[src/rtl/vga_pkg.sv]
// vga_pkg: 640x480@60 timing, 320x240 frame-buffer geometry and colour helpers.
// SCANOUT_TEST_PATTERN_EN (seen by vga_scanout) replaces frame-buffer colour with bars.
`timescale 1ns/1ps
package vga_pkg;

    localparam int CNT_W = 10;
    typedef logic [CNT_W-1:0] cnt_t;

    localparam cnt_t H_VIS   = 10'd640;
    localparam cnt_t H_FP    = 10'd16;
    localparam cnt_t H_SYNC  = 10'd96;
    localparam cnt_t H_BP    = 10'd48;
    localparam cnt_t H_TOTAL = H_VIS + H_FP + H_SYNC + H_BP;
    localparam cnt_t H_SYNC_START = H_VIS + H_FP;
    localparam cnt_t H_SYNC_END   = H_SYNC_START + H_SYNC;

    localparam cnt_t V_VIS   = 10'd480;
    localparam cnt_t V_FP    = 10'd10;
    localparam cnt_t V_SYNC  = 10'd2;
    localparam cnt_t V_BP    = 10'd33;
    localparam cnt_t V_TOTAL = V_VIS + V_FP + V_SYNC + V_BP;
    localparam cnt_t V_SYNC_START = V_VIS + V_FP;
    localparam cnt_t V_SYNC_END   = V_SYNC_START + V_SYNC;

    localparam int FB_W     = 320;
    localparam int FB_H     = 240;
    localparam int FB_DEPTH = FB_W * FB_H;
    localparam int ADDR_W   = $clog2(FB_DEPTH);
    localparam int COLOUR_W = 6;

    typedef logic [ADDR_W-1:0]   addr_t;
    typedef logic [COLOUR_W-1:0] colour_t;
    typedef logic [8:0]          fb_x_t;
    typedef logic [7:0]          fb_y_t;

    localparam int R_HI = 5;
    localparam int R_LO = 4;
    localparam int G_HI = 3;
    localparam int G_LO = 2;
    localparam int B_HI = 1;
    localparam int B_LO = 0;

    typedef struct packed {
        logic [7:0] r;
        logic [7:0] g;
        logic [7:0] b;
    } rgb_t;

    typedef struct packed {
        logic vis;
        logic hs;
        logic vs;
    } sync_t;

    localparam sync_t SYNC_IDLE = '{vis: 1'b0, hs: 1'b1, vs: 1'b1};

    function automatic logic [7:0] expand2(input logic [1:0] c);
        return {4{c}};
    endfunction

    function automatic rgb_t expand(input colour_t c);
        rgb_t p;
        p.r = expand2(c[R_HI:R_LO]);
        p.g = expand2(c[G_HI:G_LO]);
        p.b = expand2(c[B_HI:B_LO]);
        return p;
    endfunction

    // y*320 as y*256 + y*64 keeps the address path multiplier-free
    function automatic addr_t fb_addr(input fb_x_t x, input fb_y_t y);
        addr_t yy;
        yy = addr_t'(y);
        return (yy << 8) + (yy << 6) + addr_t'(x);
    endfunction

endpackage

[src/rtl/vga_timing_gen.sv]
// vga_timing_gen: free-running h/v counters and the stage-0 visibility/sync terms.
// Frame-buffer coordinates come out already halved for pixel doubling.
`timescale 1ns/1ps
module vga_timing_gen
    import vga_pkg::*;
(
    input  logic       clock,
    input  logic       resetn,
    output fb_x_t      x0,
    output fb_y_t      y0,
    output logic [2:0] bar0,
    output logic       vis0,
    output logic       hs0,
    output logic       vs0,
    output logic       last0,
    output logic       vblank
);

    localparam cnt_t LAST_H = cnt_t'(2 * FB_W - 1);
    localparam cnt_t LAST_V = cnt_t'(2 * FB_H - 1);

    cnt_t h_q;
    cnt_t v_q;
    logic h_last;
    logic v_last;

    assign h_last = (h_q == H_TOTAL - 1'b1);
    assign v_last = (v_q == V_TOTAL - 1'b1);

    always_ff @(posedge clock or negedge resetn) begin
        if (!resetn) begin
            h_q    <= '0;
            v_q    <= '0;
            vblank <= 1'b0;
        end else begin
            h_q <= h_last ? '0 : h_q + 1'b1;
            if (h_last)
                v_q <= v_last ? '0 : v_q + 1'b1;
            vblank <= (v_q >= V_VIS);
        end
    end

    assign x0    = h_q[9:1];
    assign y0    = v_q[8:1];
    assign bar0  = h_q[9:7];
    assign vis0  = (h_q < H_VIS) && (v_q < V_VIS);
    assign hs0   = !((h_q >= H_SYNC_START) && (h_q < H_SYNC_END));
    assign vs0   = !((v_q >= V_SYNC_START) && (v_q < V_SYNC_END));
    assign last0 = (h_q == LAST_H) && (v_q == LAST_V);

endmodule

[src/rtl/vga_scanout.sv]
// vga_scanout: 320x240 frame buffer to 640x480@60 VGA with 2x pixel doubling.
// SCANOUT_TEST_PATTERN_EN: colour bars from h[9:7], no frame-buffer reads.
`timescale 1ns/1ps
module vga_scanout
    import vga_pkg::*;
(
    input  logic                clock,
    input  logic                resetn,
    input  logic [COLOUR_W-1:0] mem_q,
    output logic [ADDR_W-1:0]   mem_address,
    output logic                mem_read,
    output logic [7:0]          vga_r,
    output logic [7:0]          vga_g,
    output logic [7:0]          vga_b,
    output logic                vga_hs,
    output logic                vga_vs,
    output logic                vga_blank_n,
    output logic                vblank,
    output logic                frame_done
);

    fb_x_t      x0;
    fb_y_t      y0;
    logic [2:0] bar0;
    logic       vis0;
    logic       hs0;
    logic       vs0;
    logic       last0;

    vga_timing_gen u_timing (
        .clock  (clock),
        .resetn (resetn),
        .x0     (x0),
        .y0     (y0),
        .bar0   (bar0),
        .vis0   (vis0),
        .hs0    (hs0),
        .vs0    (vs0),
        .last0  (last0),
        .vblank (vblank)
    );

    logic    rd_q;
    sync_t   s1;
    sync_t   s2;
    colour_t pix2;
    rgb_t    rgb2;

    always_ff @(posedge clock or negedge resetn) begin
        if (!resetn) begin
            rd_q        <= 1'b0;
            mem_address <= '0;
            frame_done  <= 1'b0;
            s1          <= SYNC_IDLE;
        end else begin
            rd_q        <= vis0;
            mem_address <= vis0 ? fb_addr(x0, y0) : '0;
            frame_done  <= last0;
            s1          <= '{vis: vis0, hs: hs0, vs: vs0};
        end
    end

    // mem_q for the stage-1 address lands while s2 holds its timing
    always_ff @(posedge clock or negedge resetn) begin
        if (!resetn)
            s2 <= SYNC_IDLE;
        else
            s2 <= s1;
    end

`ifdef SCANOUT_TEST_PATTERN_EN
    logic [2:0] bar1;
    logic [2:0] bar2;
    logic       unused_fb;

    always_ff @(posedge clock or negedge resetn) begin
        if (!resetn) begin
            bar1 <= '0;
            bar2 <= '0;
        end else begin
            bar1 <= bar0;
            bar2 <= bar1;
        end
    end

    assign pix2      = {bar2, bar2};
    assign mem_read  = 1'b0;
    assign unused_fb = ^{mem_q, rd_q};
`else
    logic unused_bar;

    assign pix2       = mem_q;
    assign mem_read   = rd_q;
    assign unused_bar = ^bar0;
`endif

    assign rgb2 = s2.vis ? expand(pix2) : '0;

    always_ff @(posedge clock or negedge resetn) begin
        if (!resetn) begin
            vga_r       <= '0;
            vga_g       <= '0;
            vga_b       <= '0;
            vga_hs      <= 1'b1;
            vga_vs      <= 1'b1;
            vga_blank_n <= 1'b0;
        end else begin
            vga_r       <= rgb2.r;
            vga_g       <= rgb2.g;
            vga_b       <= rgb2.b;
            vga_hs      <= s2.hs;
            vga_vs      <= s2.vs;
            vga_blank_n <= s2.vis;
        end
    end

endmodule
[config.mk]
export PLATFORM = ihp-sg13g2
export DESIGN_NAME = vga_scanout
export DESIGN_NICKNAME = d
export VERILOG_FILES = /design/src/rtl/vga_pkg.sv /design/src/rtl/vga_timing_gen.sv /design/src/rtl/vga_scanout.sv
export SDC_FILE = /design/constraint.sdc
export NUM_CORES = 1
export LEC_CHECK = 0
export BUFFER_PORTS_ARGS = -buffer_cell sg13g2_buf_2
export CAP_MARGIN = 25
export CORE_MARGIN = 20
export CORE_UTILIZATION = 45
export DETAILED_ROUTE_END_ITERATION = 8
export GPL_TIMING_DRIVEN = 0
export MAX_ROUTING_LAYER = Metal4
export PLACE_DENSITY = 0.67
export SETUP_SLACK_MARGIN = 0.1
export SYNTH_ARGS = -nofsm -noshare
export SYNTH_HDL_FRONTEND = slang
export SYNTH_HIERARCHICAL = 1
export SYNTH_SLANG_ARGS = --single-unit
[constraint.sdc]
create_clock -name clock -period 4.4 [get_ports clock]
set_input_delay 0.44 -clock clock [delete_from_list [all_inputs] [get_ports clock]]
set_output_delay 0.44 -clock clock [all_outputs]
set_load 0.05 [all_outputs]
==> results of run 1 <==
[cell usage in the layout (no fill, tap or decap), types with 3 or more instances in the layout]
cell and n:
dfrbpq_1 54, nor3_1 10, nand2_1 18, a22oi_1 4, xor2_1 5, nor4_1 5, a21oi_1 15, buf_1 65
nor3_2 3, nor4_2 4, nor2b_1 4, nand3_1 15, nand3b_1 3, or2_1 9, o21ai_1 28, nand4_1 9
nor2_1 23, inv_1 20, and2_1 21, buf_2 57, mux2_1 4, buf_4 11, xnor2_1 23, nand2b_1 6
[worst paths after layout]
path                       cells after the start         endpoint  slack, ps
setup / recovery                              10  mem_address[14]       2400
hold / removal                                 0            s2[0]        200
setup reg to reg                              10  mem_address[14]       2400
hold reg to reg                                0            s2[0]        200
max in group asynchronous                      6   mem_address[3]       2970
min in group asynchronous                      2  u_timing/v_q[8]        580
[layer usage]
layer	vias up	GRT usage, %	routed length, um
Metal1	1347	-	-
Metal2	1179	14.09	4819
Metal3	25	10.37	4909
Metal4	0	0	83
Metal5	-	-	0
[area by class of cell]
cell class / instances / area, um^2
Sequential cell: 54 / 2645
Clock inverter: 2 / 10.89
Inverter: 18 / 97.98
Fill cell: 684 / 5378
Buffer: 51 / 444.5
Multi-Input combinational cell: 225 / 2335
Timing Repair Buffer: 75 / 642.3
Clock buffer: 9 / 130.6
[sequential cells by signal, indices dropped and copies added (netlist names), 2 cells and up]
register      flops
vga_b             2
s1                3
u_timing/h_q     10
vga_r             2
mem_address      17
vga_g             2
s2                3
u_timing/v_q     10
[power by group]
group / internal, mW / switching, mW / total (mW)
clock network: 0.0768 / 0.0982 / 0.175
logic: 0.0117 / 0.0299 / 0.0416
registers: 0.652 / 0.00119 / 0.653
total: 0.740 / 0.129 / 0.870
[critical path, delay by kind of cell, from the launching register on]
kind          cells  cell delay [ps]
simple gates      6             1070
buf+inv           3              380
flops             1              240
xor+xnor          1              170
==> flow_summary.toml, run 1 <==
[run_status]
status = "complete, no violations"

[min_path]
hold_class = "reg -> reg"
holdCritStartpoint = "s1[0]"

[route]
via_count = 2551
drt_wl_total_um = 9812
drtAntennaViolNets = 0
first_iter_violations = 112
vias_per_cell = 5.878
drt_pass1_iterations = 4
wire_per_inst_um = 22.61
drc_errors = 0

[cells_and_area]
diodes = 0
fin_util_pct = 53.98
stdcell_count = 434
drive_above_1_share_pct = 19.12
nNetsFinal = 442
syn_to_final_growth_pct = 14.19
postLayoutCellArea_um2 = 6307

[floorplan]
die_w_um = 150.8
well_tap_count = 0
start_util_pct = 47.27
fp.dieH_um = 150.8
io_pins = 55
dieArea_um2 = 22740
rows = 28
coreArea_um2 = 11680

[worst_setup_path]
startpoint = "u_timing/v_q[3]"
crit_path_cell_trace = "buf_1 -> buf_16 -> buf_1 -> xor2_1 -> nor4_2 -> nor3_2 -> nor3_2 -> or2_2 -> nor4_1 -> nor4_2"
cp_slowest_cell = "nor4_2"
cp_max_fo = 8
critPathLaunchType = "flop"
rr_startpoint = "u_timing/v_q[3]"
crit_arrival_ps = 2090
cp.required_ps = 4490
slowest_delay_ps = 320
cp-end-kind = "flop"
crit_type = "reg -> reg"

[clock_tree]
clkTransAtPathRegs_ps = 50
clk_latency_ps = 230
cts_tree = "built"
cts_resized = 0
postCtsSetupRepairBufs = 0
ctsHoldBuffers = 0
cts_buffer_depth = 2
cts_made_buffers = 9
cts_root_buf = "buf_4"
htree_levels = 3
clock-sinks = 54

[timing]
fin_crit_sh_pct = 45.42
max_freq_ghz = 0.5004
hold_slack_ps = 197.5
relSlewSlack_pct = 84.98
setup_ws_ps = 2402
finalSetupViolations = 0
rsz0062_at_grt = "no"
finalSetupTns_ps = 0
final_hold_viol_count = 0
skew_ps = 8.075
drv_fanout = 0
final_max_slew_viol_count = 0
fin_crit_ps = 1998
tightest_slew_ps = 376.6

[synth]
avgSynthCellArea_um2 = 15.87
synthCells = 348
syn-cell-area_um2 = 5523
yosysWarnings = 4
synth_fp_nets = 356

[place]
io_buffers = 54
dp_slack_ps = 2433
dpl_cell_area_um2 = 6165
numPlacedInstances = 423
dp_hpwl_um = 7702
gp_congestion = 0.5723

[grt]
grt_start_max_net_pins = 9
grt_use_total_pct = 8.359
overflow = 0
grt_first_pass_wirelength_um = 15880
first_global_vias = 2569
antenna_found_initial = 0

[pwr]
vdd_drop_max_v = 0.001816
powerDensity_nw_per_um2 = 137.9
leakage_nw = 362.1
finalPower_mw = 0.8696

[run]
cap_viol_max_count = 0
Note: power is estimated with default switching activity, not from simulation.
==> inputs of run 2 (changes only) <==
Clock period 4.4 ns to 2.07 ns, I/O delays scaled along.
==> flow_summary.toml, run 2 (same netlist as run 1, synthesis figures left out) <==
[floorplan]
die_w_um = 150.8
fp.dieH_um = 150.8
rows = 28
well_tap_count = 0
io_pins = 55
coreArea_um2 = 11680
start_util_pct = 47.27
dieArea_um2 = 22740

[worst_setup_path]
crit_arrival_ps = 1940
cp.required_ps = 2180
cp-end-kind = "flop"
crit_type = "reg -> reg"
rr_startpoint = "u_timing/v_q[3]"
startpoint = "u_timing/v_q[3]"
cp_max_fo = 8
critPathLaunchType = "flop"

[timing]
final_max_slew_viol_count = 0
skew_ps = 8.137
finalSetupViolations = 0
final_hold_viol_count = 0
fin_crit_sh_pct = 88.59
drv_fanout = 0
finalSetupTns_ps = 0
relSlewSlack_pct = 85.36
rsz0062_at_grt = "no"
fin_crit_ps = 1834
tightest_slew_ps = 367.1
max_freq_ghz = 0.5453

[grt]
antenna_found_initial = 0
first_global_vias = 2584
grt_start_max_net_pins = 9
grt_first_pass_wirelength_um = 15900
overflow = 0
grt_use_total_pct = 8.371

[route]
vias_per_cell = 5.836
metal4_length_um = 91
via_count = 2562
drt_wl_total_um = 9945
wire_per_inst_um = 22.65
drt_pass1_iterations = 4
wl_metal3_um = 4918
wl_metal2_um = 4934
first_iter_violations = 118
dr.max_layer_used = "Metal4"
drc_errors = 0
drtAntennaViolNets = 0

[clock_tree]
htree_levels = 3
clock-sinks = 54
clk_latency_ps = 230
cts_tree = "built"
cts_made_buffers = 9
cts_root_buf = "buf_4"
cts_buffer_depth = 2
ctsHoldBuffers = 0
clkTransAtPathRegs_ps = 50

[cells_and_area]
diodes = 0
largest_reg_flops = 17
reg_top3 = "mem_address x17, u_timing/h_q x10, u_timing/v_q x10"
final_common_cell = "buf_1"
nNetsFinal = 447
top_register = "mem_address"
drive_above_1_share_pct = 20.05
syn_to_final_growth_pct = 15.37
final_cell_mix = "66 x buf_1, 60 x buf_2, 54 x dfrbpq_1"

[place]
gp_congestion = 0.5723
dp_hpwl_um = 7702
io_buffers = 54

[min_path]
holdCritStartpoint = "mem_q[2]"
hold_class = "in -> reg"

[pwr]
finalPower_mw = 1.848
powerDensity_nw_per_um2 = 290.1
leakage_nw = 359.0
vdd_drop_max_v = 0.003862

[run_status]
status = "complete, no violations"

[run]
cap_viol_max_count = 0
==> run 2: cell types whose count changed in the layout (fill, tap and decap cells not counted) <==
cell | before | now
buf_2 | 57 | 60
nor3_2 | 3 | 4
nor3_1 | 10 | 9
buf_1 | 65 | 66
buf_8 | 1 | 2
==> run 2: layout make-up <==
type	count	area, um^2
flip-flops and latches	54	2645
clock buffers	9	130.6
multi-input cells	225	2342
repair buffers	80	700.4
clock inverters	2	10.89
plain buffers	51	444.5
inverters	18	97.98
fillers	682	5313
==> run 2: critical path, cell delays in order (launching register included) <==
cell      delay [ps]
dfrbpq_1         240
buf_1            130
buf_16            90
buf_2            120
xor2_1           180
buf_1            110
nor2b_2          190
nor4_2            90
or4_1            250
mux2_1           150
xor2_1           120
nor2_1            50
==> run 2: report_power, final <==
| group | total, mW | internal [mW] | switching [mW] |
|---|---|---|---|
| Sequential | 1.39 | 1.38 | 0.00252 |
| Clock | 0.372 | 0.163 | 0.209 |
| Combinational | 0.0884 | 0.0249 | 0.0635 |
| Total | 1.85 | 1.57 | 0.275 |
==> run 2: path summary, 6_finish.rpt <==
path	cells after the start	endpoint	slack, ps
min reg2reg	0	s2[0]	200
min in group asynchronous	2	u_timing/v_q[8]	350
min	2	vga_g[6]	130
max	11	mem_address[11]	240
max in group asynchronous	6	mem_address[3]	870
max reg2reg	11	mem_address[11]	240
==> run 2: through the flow <==
| step | setup slack (ps) | instance area, um^2 | std cells | hold slack [ps] | utilization (%) |
|---|---|---|---|---|---|
| after CTS | 83.05 | 6323 | 436 | 115.6 | 54.11 |
| after floorplan | 556.0 | 5523 | 348 | 183.6 | - |
| after global routing | 99.80 | 6372 | 439 | 105.7 | 54.53 |
| after global placement | 312.1 | 6013 | 402 | 184.7 | 51.46 |
| final | 236.2 | 6372 | 439 | 128.5 | 54.53 |
| after detailed placement | 103.1 | 6165 | 423 | 185.6 | 52.76 |
==> run 2: routing by layer <==
layer   GRT usage (%)  up-vias
Metal1              -     1356
Metal2          14.09     1173
Metal3          10.40       33
Metal4              0        0
Metal5              -        -
==> run 2: what timing repair did <==
item	in CTS	in global routing
setup buffers	2	3
pin swaps	1	2
setup endpoints to repair	1	5
resized for setup	0	3
gates cloned	0	0
